<file path="src/rtl/seq_pkg.sv">
// -----------------------------------------------------------------------------
// seq_pkg
// Shared types and constants for the sequence-entry checker.
//   state_e     : FSM states of the entry session
//   DIGIT_W     : width of one sequence digit
//   BTN_N       : number of push-buttons (one per digit value)
//   SEQ_LEN_DEF : default number of entries per sequence
//   btn_index() : index of the set bit in a one-hot button vector
// -----------------------------------------------------------------------------
package seq_pkg;

  localparam int DIGIT_W     = 4;
  localparam int BTN_N       = 4;
  localparam int SEQ_LEN_DEF = 4;

  typedef enum logic [2:0] {
    ST_IDLE,
    ST_WAIT_PRESS,
    ST_CHECK,
    ST_WAIT_RELEASE,
    ST_PASS,
    ST_FAIL
  } state_e;

  // Caller guarantees exactly one bit is set; returns its position.
  function automatic logic [1:0] btn_index(input logic [BTN_N-1:0] btn);
    btn_index = '0;
    for (int k = 0; k < BTN_N; k++) begin
      if (btn[k]) btn_index = 2'(k);
    end
  endfunction

endpackage

</file>
<file path="src/rtl/seq_entry_check_if.sv">
// -----------------------------------------------------------------------------
// seq_entry_check_if
// Bundles the user-side buttons, session control and result outputs.
//   BTN       : raw asynchronous buttons, bit k = digit k
//   START     : one-cycle pulse, latches EXP_SEQ and begins a session
//   EXP_SEQ   : expected digits, entry n at [4n+3:4n]
//   BUSY      : session active
//   DIGIT     : last accepted digit
//   DIGIT_VLD : one-cycle pulse per accepted press
//   COUNT     : correct entries in the current session
//   PASS/FAIL : one-cycle result pulses
// master drives stimulus (system side), slave is the checker.
// -----------------------------------------------------------------------------
interface seq_entry_check_if
  import seq_pkg::*;
#(
  parameter int SEQ_LEN = SEQ_LEN_DEF
);

  logic [BTN_N-1:0]           BTN;
  logic                       START;
  logic [DIGIT_W*SEQ_LEN-1:0] EXP_SEQ;
  logic                       BUSY;
  logic [DIGIT_W-1:0]         DIGIT;
  logic                       DIGIT_VLD;
  logic [3:0]                 COUNT;
  logic                       PASS;
  logic                       FAIL;

  modport master (
    output BTN, START, EXP_SEQ,
    input  BUSY, DIGIT, DIGIT_VLD, COUNT, PASS, FAIL
  );

  modport slave (
    input  BTN, START, EXP_SEQ,
    output BUSY, DIGIT, DIGIT_VLD, COUNT, PASS, FAIL
  );

endinterface

</file>
<file path="src/rtl/btn_debounce.sv">
// -----------------------------------------------------------------------------
// btn_debounce
// Debounces one raw asynchronous button bit.
//   CLK, RST_N : clock, async active-low reset
//   btn_raw    : raw button level
//   btn_db     : debounced level, follows btn_raw after CYCLES stable samples
// A raw edge reaches btn_db after 2 (synchronizer) + CYCLES clocks.
// -----------------------------------------------------------------------------
module btn_debounce #(
  parameter int CYCLES = 100000
) (
  input  logic CLK,
  input  logic RST_N,
  input  logic btn_raw,
  output logic btn_db
);

  localparam int CNT_W = (CYCLES > 1) ? $clog2(CYCLES) : 1;

  logic [1:0]       sync_q;
  logic [CNT_W-1:0] stable_cnt;

  // NOTE: sequential state uses non-blocking assignments so every flop
  // samples pre-edge values; blocking here would collapse the sync chain.
  always_ff @(posedge CLK or negedge RST_N) begin
    if (!RST_N) begin
      sync_q     <= '0;
      stable_cnt <= '0;
      btn_db     <= 1'b0;
    end else begin
      sync_q <= {sync_q[0], btn_raw};
      // Counting samples that differ from the current level; any sample
      // equal to the level breaks the run and restarts the count.
      if (sync_q[1] == btn_db) begin
        stable_cnt <= '0;
      end else if (stable_cnt == CNT_W'(CYCLES - 1)) begin
        btn_db     <= sync_q[1];
        stable_cnt <= '0;
      end else begin
        stable_cnt <= stable_cnt + 1'b1;
      end
    end
  end

endmodule

</file>
<file path="src/rtl/seq_entry_check.sv">
// -----------------------------------------------------------------------------
// seq_entry_check
// Debounces four buttons and checks a typed digit sequence against the
// sequence latched at START; reports each accepted digit and a final
// PASS or FAIL pulse.
//   CLK, RST_N : clock, async active-low reset
//   bus        : seq_entry_check_if.slave (buttons, START/EXP_SEQ, results)
// Outputs are decoded from state (DIGIT_VLD in CHECK, PASS/FAIL in their
// one-cycle states) or come straight from holding registers.
// -----------------------------------------------------------------------------
module seq_entry_check
  import seq_pkg::*;
#(
  parameter int DEBOUNCE_CYCLES = 100000,
  parameter int TIMEOUT_CYCLES  = 500000000,
  parameter int SEQ_LEN         = SEQ_LEN_DEF
) (
  input logic              CLK,
  input logic              RST_N,
  seq_entry_check_if.slave bus
);

  localparam int IDX_W = (SEQ_LEN > 1) ? $clog2(SEQ_LEN) : 1;
  localparam int TMR_W = (TIMEOUT_CYCLES > 1) ? $clog2(TIMEOUT_CYCLES) : 1;

  state_e                     state, next_state;
  logic [BTN_N-1:0]           db, db_q;
  logic                       press_evt;
  logic [DIGIT_W*SEQ_LEN-1:0] exp_q;
  logic [DIGIT_W-1:0]         exp_digit;
  logic [IDX_W-1:0]           idx;
  logic                       last_entry;
  logic [3:0]                 count_q;
  logic [DIGIT_W-1:0]         digit_q;
  logic [TMR_W-1:0]           timer;

  // Control strobes from the FSM to the datapath.
  logic session_clr, latch_digit, hit, timer_clr;

  for (genvar k = 0; k < BTN_N; k++) begin : g_db
    btn_debounce #(.CYCLES(DEBOUNCE_CYCLES)) u_db (
      .CLK     (CLK),
      .RST_N   (RST_N),
      .btn_raw (bus.BTN[k]),
      .btn_db  (db[k])
    );
  end

  // Only rising debounced edges count, so a button held across START or
  // through WAIT_RELEASE never fires until released and pressed again.
  assign press_evt  = |(db & ~db_q);
  assign exp_digit  = exp_q[idx*DIGIT_W +: DIGIT_W];
  assign last_entry = (idx == IDX_W'(SEQ_LEN - 1));

  always_ff @(posedge CLK or negedge RST_N) begin
    if (!RST_N) state <= ST_IDLE;
    else        state <= next_state;
  end

  // NOTE: every output of this block gets a default first, so no path
  // leaves a variable unassigned and no latch is inferred.
  always_comb begin
    next_state  = state;
    session_clr = 1'b0;
    latch_digit = 1'b0;
    hit         = 1'b0;
    timer_clr   = 1'b0;
    if (bus.START) begin
      // START overrides any press, timeout or result in flight.
      next_state  = ST_WAIT_PRESS;
      session_clr = 1'b1;
    end else begin
      unique case (state)
        ST_IDLE: ;
        ST_WAIT_PRESS: begin
          if (press_evt && $countones(db) == 1) begin
            latch_digit = 1'b1;
            next_state  = ST_CHECK;
          end else if (press_evt) begin
            next_state = ST_FAIL;
          end else if (timer == TMR_W'(TIMEOUT_CYCLES - 1)) begin
            next_state = ST_FAIL;
          end
        end
        ST_CHECK: begin
          // Expected digits with upper bits set never equal a button index.
          if (digit_q == exp_digit) begin
            hit        = 1'b1;
            next_state = last_entry ? ST_PASS : ST_WAIT_RELEASE;
          end else begin
            next_state = ST_FAIL;
          end
        end
        ST_WAIT_RELEASE: begin
          if (db == '0) begin
            timer_clr  = 1'b1;
            next_state = ST_WAIT_PRESS;
          end
        end
        ST_PASS, ST_FAIL: next_state = ST_IDLE;
        default:          next_state = ST_IDLE;
      endcase
    end
  end

  // NOTE: the latched sequence is an ordinary register bank and is reset
  // with everything else, so outputs and compares are defined from reset.
  always_ff @(posedge CLK or negedge RST_N) begin
    if (!RST_N) begin
      db_q    <= '0;
      exp_q   <= '0;
      idx     <= '0;
      count_q <= '0;
      digit_q <= '0;
      timer   <= '0;
    end else begin
      db_q <= db;
      if (session_clr) begin
        exp_q   <= bus.EXP_SEQ;
        idx     <= '0;
        count_q <= '0;
        timer   <= '0;
      end else begin
        if (timer_clr)                    timer <= '0;
        else if (state == ST_WAIT_PRESS)  timer <= timer + 1'b1;
        if (latch_digit) digit_q <= DIGIT_W'(btn_index(db));
        if (hit) begin
          count_q <= count_q + 4'd1;
          if (!last_entry) idx <= idx + 1'b1;
        end
      end
    end
  end

  assign bus.BUSY      = (state == ST_WAIT_PRESS) || (state == ST_CHECK) ||
                         (state == ST_WAIT_RELEASE);
  assign bus.DIGIT     = digit_q;
  assign bus.DIGIT_VLD = (state == ST_CHECK);
  assign bus.COUNT     = count_q;
  assign bus.PASS      = (state == ST_PASS);
  assign bus.FAIL      = (state == ST_FAIL);

endmodule

</file>
<file path="src/flat_wrapper.sv">
// flat-port wrapper written by rule: the top's interface ports become plain ports
module seq_entry_check_flat import seq_pkg::*;
#(
  parameter int DEBOUNCE_CYCLES = 100000,
  parameter int TIMEOUT_CYCLES  = 500000000,
  parameter int SEQ_LEN         = SEQ_LEN_DEF
)
  (CLK, RST_N, bus_BTN, bus_START, bus_EXP_SEQ, bus_BUSY, bus_DIGIT, bus_DIGIT_VLD, bus_COUNT, bus_PASS, bus_FAIL);
  seq_entry_check_if #(.SEQ_LEN(SEQ_LEN)) bus_i ();
  input logic CLK;
  input logic RST_N;
  input wire logic [$bits(bus_i.BTN)-1:0] bus_BTN;
  input wire logic [$bits(bus_i.START)-1:0] bus_START;
  input wire logic [$bits(bus_i.EXP_SEQ)-1:0] bus_EXP_SEQ;
  output wire logic [$bits(bus_i.BUSY)-1:0] bus_BUSY;
  output wire logic [$bits(bus_i.DIGIT)-1:0] bus_DIGIT;
  output wire logic [$bits(bus_i.DIGIT_VLD)-1:0] bus_DIGIT_VLD;
  output wire logic [$bits(bus_i.COUNT)-1:0] bus_COUNT;
  output wire logic [$bits(bus_i.PASS)-1:0] bus_PASS;
  output wire logic [$bits(bus_i.FAIL)-1:0] bus_FAIL;
  assign bus_i.BTN = bus_BTN;
  assign bus_i.START = bus_START;
  assign bus_i.EXP_SEQ = bus_EXP_SEQ;
  assign bus_BUSY = bus_i.BUSY;
  assign bus_DIGIT = bus_i.DIGIT;
  assign bus_DIGIT_VLD = bus_i.DIGIT_VLD;
  assign bus_COUNT = bus_i.COUNT;
  assign bus_PASS = bus_i.PASS;
  assign bus_FAIL = bus_i.FAIL;
  seq_entry_check #(.DEBOUNCE_CYCLES(DEBOUNCE_CYCLES), .TIMEOUT_CYCLES(TIMEOUT_CYCLES), .SEQ_LEN(SEQ_LEN)) u_core (.CLK(CLK), .RST_N(RST_N), .bus(bus_i));
endmodule
</file>
<file path="config.mk">
export PLATFORM = ihp-sg13g2
export DESIGN_NAME = seq_entry_check_flat
export DESIGN_NICKNAME = d
export VERILOG_FILES = /design/src/rtl/seq_pkg.sv /design/src/rtl/seq_entry_check_if.sv /design/src/rtl/btn_debounce.sv /design/src/rtl/seq_entry_check.sv /design/src/flat_wrapper.sv
export SDC_FILE = /design/constraint.sdc
export NUM_CORES = 1
export LEC_CHECK = 0
export BUFFER_PORTS_ARGS = -buffer_cell sg13g2_buf_4
export CAP_MARGIN = 20
export CORE_UTILIZATION = 55
export CTS_BUF_LIST = sg13g2_buf_4 sg13g2_buf_8 sg13g2_buf_16
export CTS_CLUSTER_SIZE = 4
export DETAILED_ROUTE_END_ITERATION = 12
export GPL_TIMING_DRIVEN = 0
export PLACE_DENSITY = 0.76
export SYNTH_ARGS = -nofsm -noshare
export SYNTH_HDL_FRONTEND = slang
export SYNTH_SLANG_ARGS = --single-unit
</file>
<file path="constraint.sdc">
create_clock -name CLK -period 1.8 [get_ports CLK]
set_input_delay 0 -clock CLK [delete_from_list [all_inputs] [get_ports CLK]]
set_output_delay 0 -clock CLK [all_outputs]
set_load 0.01 [all_outputs]
</file>
==> impl_table.tex, run 1 <==
\begin{tabular}{lr}
\hline
Metric & Value \\
\hline
\multicolumn{2}{l}{\textbf{Status}} \\
\quad Outcome & finished, violations left \\
\quad Violations in the final reports & max-fanout violations \\
\multicolumn{2}{l}{\textbf{Yosys}} \\
\quad Share of synthesized area occupied by flip-flops and latches & 56.2\% \\
\quad Share of the synthesized netlist area taken by xor and xnor gates & 11.5\% \\
\quad Cell Area, Synth & 12200 sq um \\
\quad Cells after Synth & 645 \\
\quad Unique cell type count in the Yosys netlist & 33 \\
\quad Main combinational cell family by area after synthesis & simple AND/OR/NAND/NOR gates \\
\quad Multiplexer share of the synthesized area & 4.03\% \\
\quad Compound-gate portion of the synthesized area & 2.42\% \\
\quad Ys flop type & dfrbpq\_1 \\
\quad Yosys warns & 1 \\
\quad Post-synthesis average cell area & 18.9 sq um \\
\quad Seq cells post-synth & 140 \\
\quad Post-synthesis share of cell area spent on and, or, nand and nor gates & 21.7\% \\
\multicolumn{2}{l}{\textbf{Power}} \\
\quad Leakage & 560 nW \\
\quad Switching power & 0.00127 W \\
\quad Internal Power & 0.00704 W \\
\quad Sequential fraction of design power & 51.8\% \\
\quad Pwr per Cell Area & 560 nW/um\^{}2 \\
\quad Portion of total power attributed to the clock network & 45.4\% \\
\quad Switching share of power & 15.3\% \\
\quad Pwr Total & 0.00831 W \\
\quad Worst IR Drop VDD & 8.31 mV \\
\quad Portion of total power attributed to combinational logic & 2.8\% \\
\multicolumn{2}{l}{\textbf{Floorplanning}} \\
\quad Initial Util & 55.8\% \\
\quad Row count & 39 \\
\quad Horizontal die dimension & 184 um \\
\quad Die Ht & 184 um \\
\quad Floorplan die area & 33800 sq um \\
\quad Placeable core region & 21900 sq um \\
\quad Number of top-level pins & 35 \\
\quad Number of tap instances & 0 \\
\multicolumn{2}{l}{\textbf{Clock network}} \\
\quad Clk pin slew, worst setup/hold paths & 30 ps \\
\quad Buffer count from post-CTS setup fixing & 0 \\
\quad Number of hold buffers added after cts & 23 \\
\quad Clock insertion delay at the later pin of the skew report & 370 ps \\
\quad Clock buffers created by TritonCTS & 49 \\
\quad TritonCTS clock tree & done \\
\quad Clock Tree Root & buf\_8 \\
\quad Clk sinks & 140 \\
\quad CTS max path bufs & 3 \\
\quad Number of levels the H-tree was split into & 5 \\
\quad Number of instances resized during post-cts repair & 0 \\
\multicolumn{2}{l}{\textbf{Worst setup path}} \\
\quad Crit path required time & 2030 ps \\
\quad Worst-path cell chain & buf\_2, buf\_1, mux2\_1, xnor2\_1, nand3\_1, a21oi\_1, buf\_2, buf\_1, a21o\_1, nand3\_1 \\
\quad Setup crit end kind & flip-flop \\
\quad Element type at the critical path start & flip-flop \\
\quad Length in cells of the worst reg-to-reg path & 10 \\
\quad Master of the slowest instance on the critical path & mux2\_1 \\
\quad Largest driver fanout on the critical path & 8 \\
\quad Kind of critical path & reg -> reg \\
\quad CP Data Arrival Time & 1900 ps \\
\quad Critical Path Max Stage Delay & 240 ps \\
\multicolumn{2}{l}{\textbf{Placed design}} \\
\quad Routability Congestion & 0.466 \\
\quad Count of input and output buffers & 31 \\
\quad Dpl hpwl & 13600 um \\
\multicolumn{2}{l}{\textbf{Timing}} \\
\quad Final hold vios & 0 \\
\quad Pins over their slew limit & 0 \\
\quad Total of endpoints with negative setup slack in the final report & 0 \\
\quad Max transition margin & 87.6\% \\
\quad Achievable clock frequency & 0.596 GHz \\
\quad Share of the clock period used by the worst path & 93.2\% \\
\quad Setup clock skew after layout & 12.9 ps \\
\quad Number of max-fanout violations in the final report & 1 \\
\quad Crit path time final & 1680 ps \\
\quad Setup TNS & 0 ps \\
\quad Setup repair after global routing missed its margin & no \\
\quad Transition at the pin with the smallest max-transition slack & 310 ps \\
\multicolumn{2}{l}{\textbf{Global route}} \\
\quad Metal2 track utilization from global routing & 23.5\% \\
\quad First-pass GRT wire length & 33300 um \\
\quad Global routing Metal4 resource utilization & 0.240\% \\
\quad Maximum number of pins on one net before global-route repair & 17 \\
\quad Number of antenna violations at the first check in global routing & 0 \\
\quad Most utilized layer in the global route result & Metal2 \\
\quad Grt ovf & 0 \\
\quad Global routing usage summed across all routing layers & 8.44\% \\
\quad GR Metal3 Demand/Resource & 11.4\% \\
\quad Number of global-route vias before repair & 5146 \\
\multicolumn{2}{l}{\textbf{Routing}} \\
\quad Vias after detailed routing & 4943 \\
\quad Count of nets left with antenna violations after detail routing & 0 \\
\quad Router iterations before antenna repair & 4 \\
\quad Average detailed-routed wire length per instance & 25.3 um \\
\quad Iter 0 DRT Violations & 260 \\
\quad Total detailed-routing wirelength & 20100 um \\
\quad \# DRC & 0 \\
\quad Via count normalized by instance count & 6.21 \\
\multicolumn{2}{l}{\textbf{Layout}} \\
\quad Register area & 6860 sq um \\
\quad Antenna diode instance count & 0 \\
\quad Synthesis-to-layout area growth & 21.8\% \\
\quad FILL cells & 922 \\
\quad Multi-input gate area in the final layout & 4840 sq um \\
\quad Nets & 809 \\
\quad Ratio of cells with drive above 1 in the final layout & 14.1\% \\
\multicolumn{2}{l}{\textbf{Job}} \\
\quad Total of max-cap violations & 0 \\
\multicolumn{2}{l}{\textbf{Hold path}} \\
\quad Min-delay worst type & in -> reg \\
\quad Depth of the worst hold-timing path & 2 \\
\hline
\end{tabular}
==> path summary, 6_finish.rpt <==
path / startpoint / end / slack [ps]
min in group asynchronous: RST_N / u_core.timer[27] / 380
max in group asynchronous: RST_N / u_core.g_db[1].u_db.stable_cnt[6] / 720
worst min register to register: u_core.g_db[0].u_db.sync_q[0] / u_core.g_db[0].u_db.sync_q[1] / 190
worst max-delay path: u_core.idx[1] / u_core.state[0] / 120
worst max register to register: u_core.idx[1] / u_core.state[0] / 120
worst min-delay path: bus_BTN[2] / u_core.g_db[2].u_db.sync_q[0] / 100
==> power groups by stage <==
stage | Sequential, W | Combinational, W | Clock (W)
floorplan | 0.00433 | 0.0000925 | 0
global placement | 0.00434 | 0.000170 | 0
detailed placement | 0.00434 | 0.000195 | 0
CTS | 0.00431 | 0.000231 | 0.00379
global route | 0.00431 | 0.000253 | 0.00397
finish | 0.00431 | 0.000230 | 0.00377
==> through the flow <==
stage	hold WS (ps)	worst slack (ps)	cells	util (%)	cell area, sq um
2_1_floorplan	32.2	530	646	-	12200
3_3_place_gp	91.7	438	677	57.9	12700
3_5_place_dp	92.0	184	712	59.0	12900
4_1_cts	78.6	165	796	67.9	14900
5_1_grt	82.7	1.84	796	67.9	14900
6_report	103	123	796	67.9	14900
==> synth_stat cells, types with 9 or more instances <==
cell type | count | area, sq um
mux2_1 | 25 | 454
a21o_1 | 10 | 127
buf_2 | 9 | 81.6
buf_1 | 15 | 109
nand4_1 | 21 | 229
nand3_1 | 33 | 299
dfrbpq_1 | 140 | 6860
a21oi_1 | 9 | 81.6
inv_1 | 24 | 131
nor3_1 | 19 | 172
xor2_1 | 46 | 668
xnor2_1 | 51 | 740
nor4_1 | 9 | 98.0
nand2_1 | 44 | 319
nor2_1 | 112 | 813
and4_1 | 11 | 160
nand2b_1 | 12 | 109
==> critical path: cells and delay by family, from the launching register on <==
kind	cells	cell delay, ps
AO/OA/AOI/OAI	2	310
flip-flops	1	170
multiplexers	1	240
XOR/XNOR	1	80
buffers and inverters	4	580
AND/OR/NAND/NOR	2	160
==> cell families (layout without fill, tap and decap cells) <==
family,count (synthesis),count (layout)
AOI/OAI and AO/OA,28,28
xor gates and xnor gates,97,97
buffers and inverters,57,207
DFF,140,140
and+or+nand+nor,296,296
other,1,2
muxes,26,26
==> cells in the final DEF (no fill, tap or decap), drive strengths merged <==
| cell type | instances |
|---|---|
| buf | 148 |
| nand2b | 12 |
| nor2 | 116 |
| nor3 | 22 |
| or4 | 1 |
| and2 | 8 |
| xor2 | 46 |
| nor4 | 14 |
| a21o | 10 |
| a21oi | 9 |
| nand3b | 1 |
| mux4 | 1 |
| nand2 | 44 |
| tielo | 2 |
| nand4 | 21 |
| and3 | 4 |
| nand3 | 33 |
| o21ai | 8 |
| dfrbpq | 140 |
| or2 | 3 |
| dlygate4sd3 | 23 |
| and4 | 13 |
| a221oi | 1 |
| mux2 | 25 |
| nor2b | 4 |
| xnor2 | 51 |
| inv | 36 |
==> per-layer routing <==
| layer | wire length [um] | share of wire, % | vias to the layer above |
|---|---|---|---|
| Metal1 | - | - | 2549 |
| Metal2 | 11800 | 59 | 2290 |
| Metal3 | 7630 | 38 | 104 |
| Metal4 | 659 | 3.3 | 0 |
| Metal5 | 0 | 0 | - |
==> registers in the layout, summed over array words and instances (netlist names) <==
signal                       cells
u_core.bus.COUNT                 4
u_core.bus.DIGIT                 2
u_core.db_q                      4
u_core.exp_q                    16
u_core.g_db.u_db.btn_db          4
u_core.g_db.u_db.stable_cnt     68
u_core.g_db.u_db.sync_q          8
u_core.idx                       2
u_core.state                     3
u_core.timer                    29
==> final cells by class <==
| class | count | share of cell area [%] |
|---|---|---|
| clock buffer | 49 | 10.1 |
| buffer | 33 | 2.41 |
| clock inverter | 12 | 0.440 |
| multi-input combinational | 447 | 32.6 |
| sequential | 140 | 46.2 |
| timing repair buffer | 89 | 7.27 |
| tie | 2 | 0.0977 |
| inverter | 24 | 0.880 |
Note: power is estimated with default switching activity, not from simulation.
==> run 2: changes to the inputs <==
--- a/config.mk
+++ b/config.mk
@@ -13,6 +13,8 @@
 export DETAILED_ROUTE_END_ITERATION = 12
 export GPL_TIMING_DRIVEN = 0
 export PLACE_DENSITY = 0.76
+export SETUP_SLACK_MARGIN = 0.5
+export SKIP_LAST_GASP = 1
 export SYNTH_ARGS = -nofsm -noshare
 export SYNTH_HDL_FRONTEND = slang
 export SYNTH_SLANG_ARGS = --single-unit
==> run 2 against run 1 <==
The run still ends with max-fanout violations unresolved. Design area rose by 7.3%. Sequential share of layout area fell by 2.9 points. Largest power group unchanged. Non-clock buffer count rose by 77. Flip-flop and latch count did not move. Hold slack got worse by 0.95 ps. Final cell count rose by 9.7%. Clock-buffer cell count did not move. Die area did not move. First-iteration DRC count rose by 45%. Highest routed layer unchanged.
==> impl_table.tex, run 2 (synthesized netlist as in run 1, its figures left out) <==
\begin{tabular}{lr}
\hline
Metric & Value \\
\hline
\multicolumn{2}{l}{\textbf{Layout}} \\
\quad Commonest non-fill, non-tap cells in the layout & dfrbpq\_1 (117), nor2\_1 (104), buf\_1 (102), buf\_8 (55), xnor2\_1 (51) \\
\quad Register name with the most flops & u\_core.g\_db.u\_db.stable\_cnt \\
\quad Nets & 886 (+9.5\%) \\
\quad Leading cell type in the layout, fill and taps excluded & dfrbpq\_1 \\
\quad Synthesis-to-layout area growth & 30.7\% \\
\quad Max reg flops & 68 (unchanged) \\
\quad Final std cell area, no fill & 15900 sq um (+7.3\%) \\
\quad Biggest registers after layout & u\_core.g\_db.u\_db.stable\_cnt (68), u\_core.timer (29), u\_core.exp\_q (16) \\
\quad Ratio of cells with drive above 1 in the final layout & 21.1\% (+7.0 points) \\
\quad Final design utilization & 72.9\% (+5.0 points) \\
\quad Antenna diode instance count & 0 (unchanged) \\
\quad Finished Layout Cells & 873 (+9.7\%) \\
\multicolumn{2}{l}{\textbf{Worst setup path}} \\
\quad Kind of critical path & reg -> reg \\
\quad Largest driver fanout on the critical path & 8 (unchanged) \\
\quad CP Data Arrival Time & 1690 ps (-210 ps) \\
\quad Crit path required time & 2050 ps (+20 ps) \\
\quad Worst-path cell chain & buf\_8, or4\_1, o21ai\_1, buf\_4, buf\_8, o21ai\_1, buf\_4, buf\_1, nor3\_2, xnor2\_1, nor2\_1 \\
\quad Element type at the critical path start & flip-flop \\
\quad Critical Path Max Stage Delay & 220 ps (-20 ps) \\
\quad Setup crit end kind & flip-flop \\
\quad Master of the slowest instance on the critical path & or4\_1 \\
\multicolumn{2}{l}{\textbf{Hold path}} \\
\quad Min-delay worst type & in -> reg \\
\multicolumn{2}{l}{\textbf{Clock network}} \\
\quad Clock insertion delay at the later pin of the skew report & 360 ps (about the same) \\
\quad Clock buffers created by TritonCTS & 49 (unchanged) \\
\quad Clk sinks & 140 (unchanged) \\
\quad Clk pin slew, worst setup/hold paths & 20 ps (about the same) \\
\quad Clock Tree Root & buf\_8 \\
\quad TritonCTS clock tree & done \\
\quad CTS max path bufs & 3 (unchanged) \\
\quad Number of levels the H-tree was split into & 5 (unchanged) \\
\multicolumn{2}{l}{\textbf{Routing}} \\
\quad Router iterations before antenna repair & 4 (unchanged) \\
\quad Wl on Metal2 & 13800 um (+17\%) \\
\quad Iter 0 DRT Violations & 378 (+45\%) \\
\quad Amount of wire on Metal3 after detailed routing & 8170 um (+7.1\%) \\
\quad Via count normalized by instance count & 6.20 (-0.15\%) \\
\quad Count of nets left with antenna violations after detail routing & 0 (unchanged) \\
\quad Vias after detailed routing & 5413 (+9.5\%) \\
\quad Average detailed-routed wire length per instance & 26.2 um (+3.8\%) \\
\quad Metal4 WL & 907 um (+38\%) \\
\quad Total detailed-routing wirelength & 22900 um (+14\%) \\
\quad \# DRC & 0 (unchanged) \\
\multicolumn{2}{l}{\textbf{Global route}} \\
\quad Maximum number of pins on one net before global-route repair & 17 (unchanged) \\
\quad Number of global-route vias before repair & 5282 (+2.6\%) \\
\quad Grt ovf & 0 (unchanged) \\
\quad First-pass GRT wire length & 34900 um (+4.9\%) \\
\quad Number of antenna violations at the first check in global routing & 0 (unchanged) \\
\quad Global routing usage summed across all routing layers & 8.86\% (+0.42 points) \\
\multicolumn{2}{l}{\textbf{Timing}} \\
\quad Smallest setup slack after layout & 358 ps (+235 ps) \\
\quad Setup TNS & 0 ps (unchanged) \\
\quad Final hold vios & 0 (unchanged) \\
\quad Max transition margin & 89.2\% (+1.6 points) \\
\quad Crit path time final & 1440 ps (-235 ps) \\
\quad Number of max-fanout violations in the final report & 1 (unchanged) \\
\quad Share of the clock period used by the worst path & 80.1\% (-13 points) \\
\quad Total of endpoints with negative setup slack in the final report & 0 (unchanged) \\
\quad Pins over their slew limit & 0 (unchanged) \\
\quad Transition at the pin with the smallest max-transition slack & 270 ps (-40.5 ps) \\
\quad Setup clock skew after layout & 5.90 ps (-6.97 ps) \\
\quad Achievable clock frequency & 0.693 GHz (+16\%) \\
\quad Setup repair after global routing missed its margin & yes \\
\multicolumn{2}{l}{\textbf{Floorplanning}} \\
\quad Floorplan die area & 33800 sq um (unchanged) \\
\quad Number of top-level pins & 35 (unchanged) \\
\quad Placeable core region & 21900 sq um (unchanged) \\
\quad Die Ht & 184 um (unchanged) \\
\quad Row count & 39 (unchanged) \\
\quad Number of tap instances & 0 (unchanged) \\
\quad Horizontal die dimension & 184 um (unchanged) \\
\quad Initial Util & 55.8\% (unchanged) \\
\multicolumn{2}{l}{\textbf{Status}} \\
\quad Outcome & finished, violations left \\
\quad Violations in the final reports & max-fanout violations \\
\multicolumn{2}{l}{\textbf{Placed design}} \\
\quad Dpl hpwl & 13600 um (unchanged) \\
\quad DP Cell Count & 712 (unchanged) \\
\quad Routability Congestion & 0.466 (unchanged) \\
\quad Area of placed instances & 12900 sq um (unchanged) \\
\quad Setup WS pre-CTS & 184 ps (unchanged) \\
\quad Count of input and output buffers & 31 (unchanged) \\
\multicolumn{2}{l}{\textbf{Power}} \\
\quad Leakage & 516 nW (-7.9\%) \\
\quad Pwr per Cell Area & 525 nW/um\^{}2 (-6.3\%) \\
\quad Worst IR Drop VDD & 11.0 mV (+32\%) \\
\multicolumn{2}{l}{\textbf{Job}} \\
\quad Total of max-cap violations & 0 (unchanged) \\
\hline
\end{tabular}
run 2: changes by cell type in the layout (fill, tap and decap cells not counted), moves of 5 or more:
cell / change
nor2_2: +8
dfrbpq_1: -23
buf_2: +5
buf_8: +18
dfrbpq_2: +23
nand2_1: -5
nand2_2: +5
nor2_1: -8
buf_1: +52
run 2: layout make-up:
cell class,count,area (sq um)
Clock buffer,49,1500
Buffer,33,484
Clock inverter,12,65.3
Inverter,24,132
Tie cell,2,14.5
Sequential cell,140,6900
Multi-Input combinational cell,447,4950
Timing Repair Buffer,166,1890
Fill cell,847,5930
run 2: through the flow:
step	power [W]	hold slack, ps
floorplan	0.00443	32.2
global placement	0.00451	91.7
detailed placement	0.00454	92.0
CTS	0.00835	78.6
global route	0.00857	82.9
finish	0.00836	102
run 2: report_power, final:
part | internal [W] | switching [W]
registers | 0.00428 | 0.0000324
clock network | 0.00265 | 0.00113
logic | 0.000136 | 0.000130
run 2: path summary, 6_finish.rpt:
path                                                    start                                 to  slack, ps  depth (start not counted)
worst max-delay path               u_core.g_db[2].u_db.btn_db                   u_core.timer[10]        360                         11
worst min-delay path                               bus_BTN[2]      u_core.g_db[2].u_db.sync_q[0]        100                          2
worst max register to register     u_core.g_db[2].u_db.btn_db                   u_core.timer[10]        360                         11
worst min register to register  u_core.g_db[0].u_db.sync_q[0]      u_core.g_db[0].u_db.sync_q[1]        190                          0
max in group asynchronous                               RST_N  u_core.g_db[1].u_db.stable_cnt[6]        690                          6
min in group asynchronous                               RST_N                   u_core.timer[26]        380                          3
run 2: worst max-delay path: cells and delay by family (launching register included):
family / cells / cell delay [ps]
AO/OA/AOI/OAI: 2 / 210
XOR/XNOR: 1 / 110
buffers and inverters: 5 / 480
flip-flops: 1 / 190
AND/OR/NAND/NOR: 3 / 340
run 2: per-layer routing:
metal,GRT usage (%),vias to the layer above,share of wire (%)
Metal1,-,2703,-
Metal2,25.2,2550,60
Metal3,11.7,160,36
Metal4,0.173,0,4.0
Metal5,0,-,0
run 2: timing repair:
action	CTS	global route
hold endpoints to repair	23	0
pin swaps	28	57
gates cloned	0	0
gates resized for setup	52	46
setup buffers	37	40
hold buffers	23	0
setup endpoints to repair	66	72
==> run 3: changes to the inputs <==
--- a/config.mk
+++ b/config.mk
@@ -7,12 +7,12 @@
 export LEC_CHECK = 0
 export BUFFER_PORTS_ARGS = -buffer_cell sg13g2_buf_4
 export CAP_MARGIN = 20
-export CORE_UTILIZATION = 55
+export CORE_UTILIZATION = 54
 export CTS_BUF_LIST = sg13g2_buf_4 sg13g2_buf_8 sg13g2_buf_16
 export CTS_CLUSTER_SIZE = 4
 export DETAILED_ROUTE_END_ITERATION = 12
 export GPL_TIMING_DRIVEN = 0
-export PLACE_DENSITY = 0.76
+export PLACE_DENSITY = 0.77
 export SETUP_SLACK_MARGIN = 0.5
 export SKIP_LAST_GASP = 1
 export SYNTH_ARGS = -nofsm -noshare
==> constraint.sdc (replaced) <==
create_clock -name CLK -period 1.27 [get_ports CLK]
set_input_delay 0 -clock CLK [delete_from_list [all_inputs] [get_ports CLK]]
set_output_delay 0 -clock CLK [all_outputs]
set_load 0.01 [all_outputs]
==> run 3 against run 2 <==
The run ends with max-fanout violations, negative setup slack unresolved. Maximum frequency is 1.9% lower. Hold slack got worse by 27 ps. Register-to-register slack lost 560 ps. Critical path depth grew 1. Final cell count increased by 7.0%. Clock-buffer cell count did not move. Setup slack worse by 560 ps. Non-clock buffer count rose by 59. Routed wire length is 19% higher. First-iteration DRC count up 26%. Clock power up 44%. Largest power group unchanged.
==> impl_table.tex, run 3 (synthesized netlist as in run 1, its figures left out) <==
\begin{tabular}{lr}
\hline
Metric & Value \\
\hline
\multicolumn{2}{l}{\textbf{Timing}} \\
\quad Achievable clock frequency & 0.680 GHz (-1.9\%) \\
\quad Final hold vios & 0 (unchanged) \\
\quad Share of the clock period used by the worst path & 116\% (+36 points) \\
\quad Smallest setup slack after layout & -200 ps (-558 ps) \\
\quad Total of endpoints with negative setup slack in the final report & 40 (+40) \\
\quad Pins over their slew limit & 0 (unchanged) \\
\quad Max transition margin & 89.0\% (-0.28 points) \\
\quad Number of max-fanout violations in the final report & 1 (unchanged) \\
\quad Setup clock skew after layout & 14.8 ps (+8.94 ps) \\
\quad Crit path time final & 1470 ps (+27.7 ps) \\
\quad Setup repair after global routing missed its margin & yes \\
\quad Transition at the pin with the smallest max-transition slack & 277 ps (+6.96 ps) \\
\multicolumn{2}{l}{\textbf{Floorplanning}} \\
\quad Number of tap instances & 0 (unchanged) \\
\quad Floorplan die area & 34300 sq um (+1.5\%) \\
\quad Initial Util & 55.2\% (-0.54 points) \\
\quad Placeable core region & 22100 sq um (+0.97\%) \\
\quad Number of top-level pins & 35 (unchanged) \\
\quad Die Ht & 185 um (+0.74\%) \\
\quad Horizontal die dimension & 185 um (+0.74\%) \\
\quad Row count & 39 (unchanged) \\
\multicolumn{2}{l}{\textbf{Worst setup path}} \\
\quad Critical R2R Capture & u\_core.timer[4] \\
\quad Largest driver fanout on the critical path & 4 (-4) \\
\quad Kind of critical path & reg -> reg \\
\quad Setup crit end kind & flip-flop \\
\quad Element type at the critical path start & flip-flop \\
\quad Crit path required time & 1500 ps (-550 ps) \\
\quad Combined buffer and inverter count along the critical path & 6 (+1) \\
\quad Setup slack of the most critical reg-to-reg path & -200 ps (-560 ps) \\
\quad Family of cells with the greatest summed delay on the critical path & buffers and inverters \\
\quad R2r startpoint & u\_core.g\_db[2].u\_db.btn\_db \\
\quad CP Data Arrival Time & 1700 ps (about the same) \\
\quad Master of the slowest instance on the critical path & or4\_1 \\
\quad Depth of the critical timing path with buffers and inverters included & 12 (+1) \\
\quad Length in cells of the worst reg-to-reg path & 12 (+1) \\
\quad Critical Path Max Stage Delay & 210 ps (about the same) \\
\quad Worst-path cell chain & buf\_8, or4\_1, o21ai\_1, buf\_4, buf\_8, buf\_1, nor2\_2, buf\_2, buf\_1, nor2\_2, xnor2\_1, nor2\_1 \\
\multicolumn{2}{l}{\textbf{Layout}} \\
\quad Biggest registers after layout & u\_core.g\_db.u\_db.stable\_cnt (68), u\_core.timer (29), u\_core.exp\_q (16) \\
\quad Finished Layout Cells & 934 (+7.0\%) \\
\quad Max reg flops & 68 (unchanged) \\
\quad Leading cell type in the layout, fill and taps excluded & buf\_1 \\
\quad Ratio of cells with drive above 1 in the final layout & 30.1\% (+9.0 points) \\
\quad Synthesis-to-layout area growth & 40.8\% \\
\quad Register name with the most flops & u\_core.g\_db.u\_db.stable\_cnt \\
\quad Commonest non-fill, non-tap cells in the layout & buf\_1 (117), dfrbpq\_1 (108), nor2\_1 (83), buf\_8 (79), xnor2\_1 (51) \\
\quad Nets & 945 (+6.7\%) \\
\quad Antenna diode instance count & 0 (unchanged) \\
\multicolumn{2}{l}{\textbf{Power}} \\
\quad Worst IR Drop VDD & 11.5 mV (+5.2\%) \\
\quad Pwr per Cell Area & 699 nW/um\^{}2 (+33\%) \\
\quad Leakage & 492 nW (-4.6\%) \\
\multicolumn{2}{l}{\textbf{Global route}} \\
\quad Number of global-route vias before repair & 5693 (+7.8\%) \\
\quad Grt ovf & 0 (unchanged) \\
\quad Maximum number of pins on one net before global-route repair & 17 (unchanged) \\
\quad First-pass GRT wire length & 37000 um (+5.7\%) \\
\quad Global routing usage summed across all routing layers & 9.14\% (+0.28 points) \\
\quad Number of antenna violations at the first check in global routing & 0 (unchanged) \\
\multicolumn{2}{l}{\textbf{Hold path}} \\
\quad Hold-critical path endpoint & u\_core.bus.DIGIT[1] \\
\quad Depth of the worst hold-timing path & 4 (+2) \\
\quad Min-delay worst type & in -> reg \\
\quad Min-Delay Startpoint & bus\_START \\
\multicolumn{2}{l}{\textbf{Routing}} \\
\quad Router iterations before antenna repair & 5 (+1) \\
\quad \# DRC & 0 (unchanged) \\
\quad Iter 0 DRT Violations & 475 (+26\%) \\
\quad Vias after detailed routing & 5948 (+9.9\%) \\
\quad Count of nets left with antenna violations after detail routing & 0 (unchanged) \\
\quad Via count normalized by instance count & 6.37 (+2.7\%) \\
\quad Average detailed-routed wire length per instance & 29.1 um (+11\%) \\
\quad Total detailed-routing wirelength & 27100 um (+19\%) \\
\multicolumn{2}{l}{\textbf{Status}} \\
\quad Violations in the final reports & max-fanout violations, negative setup slack \\
\quad Outcome & finished, violations left \\
\multicolumn{2}{l}{\textbf{Placed design}} \\
\quad Count of input and output buffers & 31 (unchanged) \\
\quad DP Cell Count & 714 (+0.28\%) \\
\quad Dpl hpwl & 13500 um (-0.88\%) \\
\quad Setup WS pre-CTS & -355 ps (-539 ps) \\
\quad Routability Congestion & 0.457 (-2.0\%) \\
\multicolumn{2}{l}{\textbf{Clock network}} \\
\quad Clk sinks & 140 (unchanged) \\
\quad CTS max path bufs & 3 (unchanged) \\
\quad Clock buffers created by TritonCTS & 49 (unchanged) \\
\quad Number of levels the H-tree was split into & 5 (unchanged) \\
\quad Clock Tree Root & buf\_8 \\
\quad Clk pin slew, worst setup/hold paths & 30 ps (about the same) \\
\quad Clock insertion delay at the later pin of the skew report & 370 ps (about the same) \\
\quad TritonCTS clock tree & done \\
\multicolumn{2}{l}{\textbf{Job}} \\
\quad Total of max-cap violations & 0 (unchanged) \\
\hline
\end{tabular}
==> run 3: how the worst max path moves through the flow <==
stage	from	to	slack, ps
2_1_floorplan	u_core.g_db[1].u_db.btn_db	u_core.timer[11]	60
3_3_place_gp	u_core.g_db[1].u_db.stable_cnt[1]	u_core.g_db[1].u_db.stable_cnt[12]	-40
3_5_place_dp	u_core.idx[1]	u_core.state[0]	-360
4_1_cts	u_core.g_db[2].u_db.btn_db	u_core.timer[11]	-140
5_1_grt	u_core.g_db[3].u_db.btn_db	u_core.timer[4]	-290
6_report	u_core.g_db[2].u_db.btn_db	u_core.timer[4]	-200
==> run 3: worst reg2reg max path, stage delays in order, from the launching register on <==
cell and delay (ps):
dfrbpq_2 190, buf_8 80, or4_1 210, o21ai_1 130, buf_4 140, buf_8 70, buf_1 70, nor2_2 60
buf_2 90, buf_1 70, nor2_2 50, xnor2_1 90, nor2_1 90
==> run 3: what timing repair did <==
item,in CTS,in global routing
pin swaps,65,69
setup buffers,83,49
hold buffers,25,0
endpoints found under the hold margin,25,0
setup endpoints to repair,104,134
resized for setup,108,75
==> run 3: stage by stage <==
stage	hold WS, ps	setup TNS, ps	total power (W)	util [%]	area (sq um)
finish	75.0	-4130	0.0120	77.8	17200
global route	78.1	-7200	0.0123	77.8	17200
CTS	18.5	-1240	0.0119	74.0	16300
detailed placement	92.4	-7940	0.00644	59.4	13100
global placement	92.2	-192	0.00641	58.2	12800
floorplan	32.2	0	0.00628	-	12400
==> run 3: final cells by class <==
type	count	area [sq um]
buffer	33	506
clock inverter	14	76.2
tie	2	14.5
sequential	140	6920
timing repair buffer	225	2880
multi-input combinational	447	5140
fill	733	4900
inverter	24	142
clock buffer	49	1500
==> run 3: report_power, final <==
part / switching, W / internal [W] / total [W]
Combinational: 0.000222 / 0.000242 / 0.000463
Clock: 0.00167 / 0.00376 / 0.00543
Sequential: 0.0000451 / 0.00607 / 0.00612
Total: 0.00193 / 0.0101 / 0.0120
==> run 3: routing by layer <==
metal	track usage, %	vias to the layer above	wire, um
Metal1	-	2846	-
Metal2	25.2	2836	15400
Metal3	12.6	258	10100
Metal4	0.144	8	1610
Metal5	0	-	49
